**src/rtl/fp_sub_result_buffer_pkg.sv**
```systemverilog
// Shared types and default parameters for the FPSub32 issue/collect buffer.
package fp_sub_pkg;

   localparam int FP_SUB_LATENCY = 14;
   localparam int FP_SUB_DEPTH   = 16;
   localparam int FP_SUB_TAG_W   = 4;

   typedef logic [31:0] fp32_t;

   typedef struct packed {
      fp32_t                    data;
      logic [FP_SUB_TAG_W-1:0]  tag;
   } fp_sub_resp_t;

   // Width of an occupancy counter able to hold 0..depth inclusive.
   function automatic int occ_width(input int depth);
      return $clog2(depth + 1);
   endfunction

endpackage

```
**src/rtl/fp_sub_result_buffer_sync_fifo.sv**
```systemverilog
// Single-clock FIFO with occupancy count; used for both the tag and the result queues.
module sync_fifo #(
   parameter int WIDTH = 8,
   parameter int DEPTH = 16,
   localparam int CNT_W = $clog2(DEPTH + 1),
   localparam int PTR_W = (DEPTH > 1) ? $clog2(DEPTH) : 1
) (
   input  logic             clock,
   input  logic             reset,
   input  logic             push,
   input  logic [WIDTH-1:0] push_data,
   input  logic             pop,
   output logic [WIDTH-1:0] pop_data,
   output logic             empty,
   output logic [CNT_W-1:0] count
);

   logic [WIDTH-1:0] mem [DEPTH];
   logic [PTR_W-1:0] wr_ptr;
   logic [PTR_W-1:0] rd_ptr;
   logic             full;
   logic             do_push;
   logic             do_pop;

   function automatic logic [PTR_W-1:0] next_ptr(input logic [PTR_W-1:0] ptr);
      return (ptr == PTR_W'(DEPTH - 1)) ? '0 : ptr + PTR_W'(1);
   endfunction

   assign empty    = (count == '0);
   assign full     = (count == CNT_W'(DEPTH));
   // A push into a full FIFO is only taken when the head leaves in the same cycle.
   assign do_push  = push && (!full || pop);
   assign do_pop   = pop && !empty;
   assign pop_data = mem[rd_ptr];

   always_ff @(posedge clock) begin
      if (do_push) begin
         mem[wr_ptr] <= push_data;
      end
   end

   always_ff @(posedge clock or negedge reset) begin
      if (!reset) begin
         wr_ptr <= '0;
         rd_ptr <= '0;
         count  <= '0;
      end else begin
         if (do_push) begin
            wr_ptr <= next_ptr(wr_ptr);
         end
         if (do_pop) begin
            rd_ptr <= next_ptr(rd_ptr);
         end
         case ({do_push, do_pop})
            2'b10:   count <= count + CNT_W'(1);
            2'b01:   count <= count - CNT_W'(1);
            default: count <= count;
         endcase
      end
   end

endmodule

```
**src/rtl/fp_sub_result_buffer.sv**
```systemverilog
// Issue/collect wrapper for the fixed-latency FPSub32: credit-gated issue, tag reattachment, drain.
// Optional protocol checking is enabled with FP_SUB_BUF_CHECK_EN.
module fp_sub_result_buffer
   import fp_sub_pkg::*;
#(
   parameter int LATENCY = FP_SUB_LATENCY,
   parameter int DEPTH   = FP_SUB_DEPTH,
   parameter int TAG_W   = FP_SUB_TAG_W
) (
   input  logic             clock,
   input  logic             reset,
   input  logic             req_valid,
   output logic             req_ready,
   input  logic [31:0]      req_a,
   input  logic [31:0]      req_b,
   input  logic [TAG_W-1:0] req_tag,
   output logic             unit_go,
   output logic [31:0]      unit_a,
   output logic [31:0]      unit_b,
   input  logic             unit_done,
   input  logic [31:0]      unit_result,
   output logic             resp_valid,
   input  logic             resp_ready,
   output logic [31:0]      resp_data,
   output logic [TAG_W-1:0] resp_tag,
   output logic             err_sticky
);

   localparam int CNT_W   = occ_width(DEPTH);
   localparam int DRAIN_W = $clog2(LATENCY + 1);
   localparam int RESP_W  = $bits(fp_sub_resp_t);

   logic [DRAIN_W-1:0] drain_cnt;
   logic               draining;
   logic [CNT_W-1:0]   tag_count;
   logic [CNT_W-1:0]   res_count;
   logic [CNT_W:0]     credit_used;
   logic               tag_empty;
   logic               res_empty;
   logic [TAG_W-1:0]   tag_head;
   logic               collect;
   logic               res_pop;
   fp_sub_resp_t       res_in;
   fp_sub_resp_t       res_out;

   // The unit ignores reset, so anything it emits for LATENCY cycles after reset is stale.
   always_ff @(posedge clock or negedge reset) begin
      if (!reset) begin
         drain_cnt <= DRAIN_W'(LATENCY);
      end else if (draining) begin
         drain_cnt <= drain_cnt - DRAIN_W'(1);
      end
   end

   assign draining    = (drain_cnt != '0);
   assign credit_used = {1'b0, tag_count} + {1'b0, res_count};
   assign req_ready   = !draining && (credit_used < (CNT_W + 1)'(DEPTH));

   assign unit_go = req_valid && req_ready;
   assign unit_a  = req_a;
   assign unit_b  = req_b;

   assign collect    = unit_done && !draining && !tag_empty;
   assign res_pop    = resp_valid && resp_ready;
   assign res_in     = '{data: unit_result, tag: tag_head};
   assign resp_valid = !res_empty;
   assign resp_data  = res_out.data;
   assign resp_tag   = res_out.tag;

   sync_fifo #(
      .WIDTH (TAG_W),
      .DEPTH (DEPTH)
   ) u_tag_fifo (
      .clock     (clock),
      .reset     (reset),
      .push      (unit_go),
      .push_data (req_tag),
      .pop       (collect),
      .pop_data  (tag_head),
      .empty     (tag_empty),
      .count     (tag_count)
   );

   sync_fifo #(
      .WIDTH (RESP_W),
      .DEPTH (DEPTH)
   ) u_res_fifo (
      .clock     (clock),
      .reset     (reset),
      .push      (collect),
      .push_data (res_in),
      .pop       (res_pop),
      .pop_data  (res_out),
      .empty     (res_empty),
      .count     (res_count)
   );

`ifdef FP_SUB_BUF_CHECK_EN
   logic err_event;
   logic err_q;

   always_comb begin
      err_event = (unit_done && !draining && tag_empty)
               || (unit_go && tag_count == CNT_W'(DEPTH))
               || (collect && res_count == CNT_W'(DEPTH) && !res_pop);
   end

   always_ff @(posedge clock or negedge reset) begin
      if (!reset) begin
         err_q <= 1'b0;
      end else if (err_event) begin
         err_q <= 1'b1;
         $error("fp_sub_result_buffer: unexpected unit_done or push into a full FIFO");
      end
   end

   assign err_sticky = err_q;
`else
   assign err_sticky = 1'b0;
`endif

endmodule

```
**config.mk**
```make
export PLATFORM = asap7
export DESIGN_NAME = fp_sub_result_buffer
export DESIGN_NICKNAME = d
export VERILOG_FILES = /design/src/rtl/fp_sub_result_buffer_pkg.sv /design/src/rtl/fp_sub_result_buffer_sync_fifo.sv /design/src/rtl/fp_sub_result_buffer.sv
export SDC_FILE = /design/constraint.sdc
export NUM_CORES = 1
export LEC_CHECK = 0
export BUFFER_PORTS_ARGS = -buffer_cell BUFx2_ASAP7_75t_R
export CAP_MARGIN = 0
export CORE_MARGIN = 2
export CORE_UTILIZATION = 45
export CORNER = WC
export DETAILED_ROUTE_END_ITERATION = 10
export GPL_TIMING_DRIVEN = 0
export PLACE_DENSITY_LB_ADDON = 0.12
export SETUP_SLACK_MARGIN = 15.0
export SKIP_LAST_GASP = 1
export SLEW_MARGIN = 25
export SYNTH_ARGS = -nofsm -noshare
export SYNTH_HDL_FRONTEND = slang
export SYNTH_SLANG_ARGS = --single-unit
export TNS_END_PERCENT = 30
```
**constraint.sdc**
```tcl
# times in ps, capacitances in fF
create_clock -name clock -period 1290 [get_ports clock]
set_input_delay 258 -clock clock [delete_from_list [all_inputs] [get_ports clock]]
set_output_delay 258 -clock clock [all_outputs]
set_load 3 [all_outputs]
```
==> qor.csv, run 1 <==
stage,metric,value,unit
clock_tree,Num CTS Buffers,41,
timing,Tmin final,1010,ps
die,Rows,119,
synthesis,#FFs+latches synth,670,
cells_and_area,nets,4042,
cells_and_area,fin cells,4262,
critical_path,crit start category,register,
detailed_routing,post-route ant nets,0,
die,placeable core area,0.001043,mm^2
critical_path,Setup CP Type,reg2out,
cells_and_area,# diodes,0,
timing,period utilisation layout,0.7827,
flow_run,Max Cap Viol,0,
detailed_routing,Iter 0 DRT Violations,710,
critical_path,Critical path origin,u_res_fifo.rd_ptr[2],
timing,Slew HR,0.4702,
min_path,Worst Hold Class,reg2reg,
synthesis,asr flop ratio synth,0.04478,
clock_tree,Root Driver,BUFx8,
clock_tree,TritonCTS clock tree,built,
placed_design,dpl hpwl,10500,um
cells_and_area,"most common cell after layout, fill and taps aside",NAND2x1,
clock_tree,post_cts resized,0,
clock_tree,Worst-path clk slew,24,ps
power,Max VDD drop,0.002908,V
critical_path,worst r2r path cells,11,
detailed_routing,vias,34500,
cells_and_area,Layout area overhead,8.076,%
timing,Final TNS setup,0,ps
cells_and_area,most frequent cells in the layout,"921 x NAND2x1, 652 x OA21x2, 640 x DFFHQNx1",
critical_path,reg2reg start,u_tag_fifo.count[3],
critical_path,r2r setup slk,587,ps
timing,Final Hold Viols,0,
power,pwr dens,5649,mW/mm^2
synthesis,Netlist cell types,38,
clock_tree,Skew-Pair Late Insertion Delay,144,ps
min_path,Hold Path Sink,drain_cnt[2],
timing,Max Clk Rate,0.9904,GHz
critical_path,endpoint class of the critical path,output port,
clock_tree,total clock sinks,670,
clock_tree,Max Root-Sink Buffers,3,
placed_design,GPL Wtd Cong,0.6031,
run_status,status,completed,
global_route,vias in the first global route,29500,
detailed_routing,# DRC,0,
global_route,grt ovf,0,
detailed_routing,Via density,8.095,
min_path,Hold Path Depth,1,
critical_path,crit path DAT,752,ps
critical_path,FF-to-FF End,u_res_fifo.count[3],
clock_tree,H-tree lvl count,2,
timing,RSZ-0062 raised after global routing,false,
clock_tree,post-CTS setup buffers,0,
synthesis,"Top FF cell, synth",DFFHQNx1,
timing,max-slew violation count,0,
global_route,global-route wire length before repair,19460,um
synthesis,"Seq/Total Area, Yosys",0.4156,
detailed_routing,Routed WL,14070,um
die,total die area,0.001335,mm^2
cells_and_area,footprint of the multi-input gates,230.1,um^2
clock_tree,CTS Hold Bufs,0,
cells_and_area,FF+latch area,198.0,um^2
power,Lkg Pwr,5811,nW
global_route,largest net degree at the start of global routing,31,
placed_design,I/O Buffers,143,
cells_and_area,fraction of layout cells with a size suffix above 1,0.4165,
timing,"Setup violations, final",0,
die,I/O pin count,209,
synthesis,Yosys warnings,1,
synthesis,Mapped Cells,3718,
global_route,Total Routing Usage GR,0.1208,
detailed_routing,first-pass detailed-route iteration total,4,
die,Die Width,36.54,um
critical_path,CP max FO,10,
timing,Worst-Margin Slew,169.5,ps
cells_and_area,fillers,5659,
detailed_routing,routed len/inst,3.300,um
die,initial core utilization,0.4569,
die,Die Ht,36.54,um
min_path,Worst Hold Launch,drain_cnt[3],
critical_path,WP data required,1032,ps
synthesis,Netlist Area Pre-Place,476.4,um^2
placed_design,Placed Cells,4188,
timing,Worst Skew,13.58,ps
synthesis,syn avg cell area,0.1281,um^2
==> routing by layer <==
layer | vias up | track usage | wire length, um
M1 | 12570 | - | -
M2 | 19620 | 0.2815 | 5476
M3 | 1980 | 0.2500 | 6849
M4 | 332 | 0.02390 | 1204
M5 | 2 | 0.03112 | 535
M6 | 0 | 0 | 0
M7 | - | 0 | 0
==> registers in the layout (all words and copies together) (netlist names) <==
signal             count
u_res_fifo.mem       576
u_tag_fifo.mem        64
u_res_fifo.count       5
u_res_fifo.wr_ptr      4
u_res_fifo.rd_ptr      4
u_tag_fifo.rd_ptr      4
u_tag_fifo.count       5
u_tag_fifo.wr_ptr      4
drain_cnt              4
==> cell families (layout without fill, tap and decap cells) <==
kind of cell | Yosys count | count (layout) | synth area share
simple gates | 1189 | 1189 | 0.2206
compound gates | 1131 | 1131 | 0.2539
buf+inv | 702 | 919 | 0.1013
flops | 670 | 670 | 0.4156
xor+xnor | 20 | 20 | 0.006732
fa+ha+maj | 4 | 4 | 0.001714
other cells | 2 | 31 | 0.0001836
==> layout make-up <==
cell class,instances,area share
tie,31,0.002633
multi-input combinational,2344,0.4468
sequential,670,0.3845
buffer,395,0.06767
inverter,307,0.02608
tap,298,0.01688
clock inverter,7,0.001756
clock buffer,67,0.03335
timing repair buffer,143,0.02027
==> worst max-delay path, stage by stage, from the launching register on <==
cell         delay, ps
DFFASRHQNx1         85
BUFx2               55
INVx1               84
BUFx2               90
BUFx2               74
BUFx2               75
AO21x1              41
AO21x1              45
BUFx2               46
==> worst max-delay path by stage <==
stage | slack, ps | cells past startpoint | endpoint
floorplan | 567 | 11 | u_res_fifo.count[3]
global placement | 458 | 9 | resp_data[26]
detailed placement | 457 | 8 | resp_data[26]
CTS | 298 | 8 | resp_data[26]
global route | 270 | 8 | resp_data[27]
finish | 280 | 8 | resp_data[26]
==> report_power, final <==
| part | internal (mW) | leakage [nW] | total [mW] | switching, mW |
|---|---|---|---|---|
| registers | 0.893 | 2170 | 1.06 | 0.164 |
| logic | 0.744 | 3270 | 1.45 | 0.704 |
| clock network | 0.219 | 378 | 0.398 | 0.178 |
==> synth_stat cells (3+ instances only) <==
cell	instances	area [um^2]
AND2x2	35	3.062
OR4x1	16	1.633
DFFHQNx1	640	186.6
OA31x2	16	3.499
BUFx6f	55	8.019
OA22x2	3	0.4374
NOR2x1	21	1.837
OA21x2	652	66.54
INVx1	307	13.43
NAND2x1	921	80.57
OAI21x1	46	5.365
FAx1	4	0.8165
OR5x1	17	1.983
BUFx2	274	19.97
OR3x1	97	8.486
AND4x1	3	0.3062
BUFx3	59	5.161
BUFx12f	6	1.575
OR2x2	27	2.362
AND3x1	44	3.849
XNOR2x2	19	3.047
AND5x1	5	0.5832
DFFASRHQNx1	30	11.37
AOI21x1	7	0.8165
OA211x2	281	32.78
AO21x1	118	10.32
OA33x2	3	0.4374
==> metrics by stage <==
step	setup slack [ps]	util	hold slack, ps	power (mW)	instance area, um^2
after floorplan	567.0	-	83.25	2.215	477.7
after global routing	269.9	0.4938	90.14	2.988	514.9
after global placement	457.9	0.4765	86.28	2.505	496.8
final	280.3	0.4938	86.98	2.909	514.9
after detailed placement	456.9	0.4765	88.00	2.510	496.8
after CTS	297.9	0.4938	88.10	2.899	514.9
Note: power is estimated with default switching activity, not from simulation.
==> run 2: changes to the inputs <==
==> constraint.sdc (replaced) <==
# times in ps, capacitances in fF
create_clock -name clock -period 835 [get_ports clock]
set_input_delay 167 -clock clock [delete_from_list [all_inputs] [get_ports clock]]
set_output_delay 167 -clock clock [all_outputs]
set_load 3 [all_outputs]
==> run 2 against run 1 <==
  * Routed wire length increased by 0.14%
  * Global-route usage about the same
  * Hold slack worse by 40 ps
  * Clock skew fell by 0.22 ps
  * Count of clock-buffer cells in the layout did not move
  * Final cell count stayed put
  * Combinational power rose by 56%
  * Via count increased by 0.59%
  * Die area stayed put
  * Total power is 55% higher
  * Sequential share of layout area decreased by 0.13 points
  * Worst setup slack got worse by 260 ps
  * Largest cell class unchanged
==> qor.csv, run 2 (synthesized netlist as in run 1, its figures left out) <==
stage,metric,value,unit,change
run_status,status,completed,,
cells_and_area,number of flip-flops in the largest register,576,,unchanged
placed_design,I/O Buffers,143,,unchanged
die,Rows,119,,unchanged
cells_and_area,most frequent cells in the layout,"921 x NAND2x1, 652 x OA21x2, 640 x DFFHQNx1",,
detailed_routing,DR WL M4,1154,um,-4.2%
clock_tree,post-CTS setup buffers,0,,unchanged
clock_tree,TritonCTS clock tree,built,,
timing,Max Clk Rate,1.233,GHz,
clock_tree,Skew-Pair Late Insertion Delay,142,ps,-2 ps
clock_tree,Worst-path clk slew,24,ps,about the same
timing,"Setup violations, final",0,,unchanged
power,pwr dens,8737,mW/mm^2,+55%
cells_and_area,Layout area overhead,8.437,%,
placed_design,dpl hpwl,10500,um,unchanged
critical_path,CP max FO,10,,unchanged
detailed_routing,vias,34700,,+0.59%
flow_run,Max Cap Viol,0,,unchanged
critical_path,crit start category,register,,
timing,Fin Hold WS,46.53,ps,-40.46 ps
clock_tree,Root Driver,BUFx8,,
timing,Tmin final,810.7,ps,
detailed_routing,Routed WL,14090,um,+0.14%
timing,Worst Skew,13.37,ps,-0.2151 ps
min_path,Worst Hold Class,in2async,,
placed_design,GPL Wtd Cong,0.6031,,unchanged
timing,Final TNS setup,0,ps,unchanged
clock_tree,total clock sinks,670,,unchanged
timing,period utilisation layout,0.9709,,
cells_and_area,"most common cell after layout, fill and taps aside",NAND2x1,,
die,placeable core area,0.001043,mm^2,unchanged
detailed_routing,WL M3,6881,um,+0.47%
cells_and_area,Largest Register,u_res_fifo.mem,,
global_route,largest net degree at the start of global routing,31,,unchanged
cells_and_area,fraction of layout cells with a size suffix above 1,0.4170,,+0.0005045
timing,RSZ-0062 raised after global routing,true,,
die,Die Ht,36.54,um,unchanged
timing,Final Hold Viols,0,,unchanged
global_route,grt ovf,0,,unchanged
global_route,vias in the first global route,29530,,+0.12%
critical_path,endpoint class of the critical path,output port,,
global_route,Total Routing Usage GR,0.1209,,about the same
detailed_routing,DRT M2 WL,5487,um,+0.20%
timing,Slew HR,0.4873,,+0.01713
critical_path,crit path DAT,644,ps,-108 ps
die,total die area,0.001335,mm^2,unchanged
cells_and_area,nets,4042,,unchanged
detailed_routing,# DRC,0,,unchanged
detailed_routing,Via density,8.142,,+0.59%
timing,Worst-Margin Slew,164.1,ps,-5.480 ps
cells_and_area,# diodes,0,,unchanged
critical_path,Setup CP Type,reg2out,,
detailed_routing,routed len/inst,3.305,um,+0.14%
die,Die Width,36.54,um,unchanged
die,initial core utilization,0.4569,,unchanged
critical_path,WP data required,668,ps,-364 ps
detailed_routing,Iter 0 DRT Violations,691,,-2.7%
clock_tree,H-tree lvl count,2,,unchanged
detailed_routing,post-route ant nets,0,,unchanged
detailed_routing,first-pass detailed-route iteration total,4,,unchanged
power,Lkg Pwr,5857,nW,+0.79%
detailed_routing,Top Layer Used,M6,,
cells_and_area,Top Registers,"u_res_fifo.mem (576), u_tag_fifo.mem (64)",,
global_route,global-route wire length before repair,19470,um,about the same
clock_tree,Num CTS Buffers,41,,unchanged
clock_tree,Max Root-Sink Buffers,3,,unchanged
die,I/O pin count,209,,unchanged
power,Max VDD drop,0.004315,V,+48%
cells_and_area,fillers,5674,,+0.27%
timing,max-slew violation count,0,,unchanged
[run 2: worst max-delay path, stage by stage, from the launching register on]
cell and delay [ps]:
DFFASRHQNx1 80, BUFx2 58, INVx3 46, BUFx2 68
OA211x2 74, OR3x1 54, AND3x1 35, AO21x1 41
BUFx2 40
[run 2: routing by layer]
layer,track usage,up-vias
M7,0,-
M4,0.02393,309
M5,0.03109,5
M6,0,0
M3,0.2503,2037
M1,-,12570
M2,0.2814,19790
[run 2: worst paths after layout]
| check | from | endpoint | slack (ps) | cells after the start |
|---|---|---|---|---|
| worst max register to register | u_tag_fifo.count[3] | u_res_fifo.count[3] | 134 | 11 |
| min in group clock | req_tag[3] | u_tag_fifo.mem[2][3] | 72 | 2 |
| worst min register to register | drain_cnt[3] | drain_cnt[2] | 87 | 1 |
| worst min-delay path | reset | u_tag_fifo.rd_ptr[0] | 47 | 1 |
| worst max-delay path | u_res_fifo.rd_ptr[2] | resp_tag[2] | 24 | 8 |
| max in group asynchronous | reset | drain_cnt[1] | 695 | 1 |
[run 2: final cells by class]
type	count	area (um^2)	share of cell area
Clock inverter	7	0.9040	0.001750
Tap cell	298	8.690	0.01682
Inverter	307	13.47	0.02608
Clock buffer	67	17.18	0.03324
Multi-Input combinational cell	2344	230.1	0.4454
Buffer	395	36.52	0.07069
Tie cell	31	1.356	0.002625
Timing Repair Buffer	143	10.44	0.02021
Sequential cell	670	198.0	0.3832
[run 2: through the flow]
stage | worst slack (ps) | power, mW | cells | utilization | area (um^2)
4_1_cts | 10.58 | 4.490 | 4262 | 0.4948 | 516.0
2_1_floorplan | 203.0 | 3.419 | 3747 | - | 477.7
3_5_place_dp | 92.92 | 3.874 | 4188 | 0.4765 | 496.8
6_report | 24.27 | 4.514 | 4262 | 0.4955 | 516.6
5_1_grt | 7.376 | 4.635 | 4262 | 0.4955 | 516.6
3_3_place_gp | 93.86 | 3.868 | 4188 | 0.4765 | 496.8
[run 2: repair_timing]
| item | in CTS | in global routing |
|---|---|---|
| hold buffers | 0 | 0 |
| pin swaps | 0 | 0 |
| gates resized for setup | 60 | 31 |
| endpoints found under the setup margin | 36 | 28 |
[run 2: where the power goes]
part	internal (mW)	switching, mW	total, mW
sequential	1.38	0.254	1.64
clock	0.339	0.275	0.615
combinational	1.17	1.09	2.26
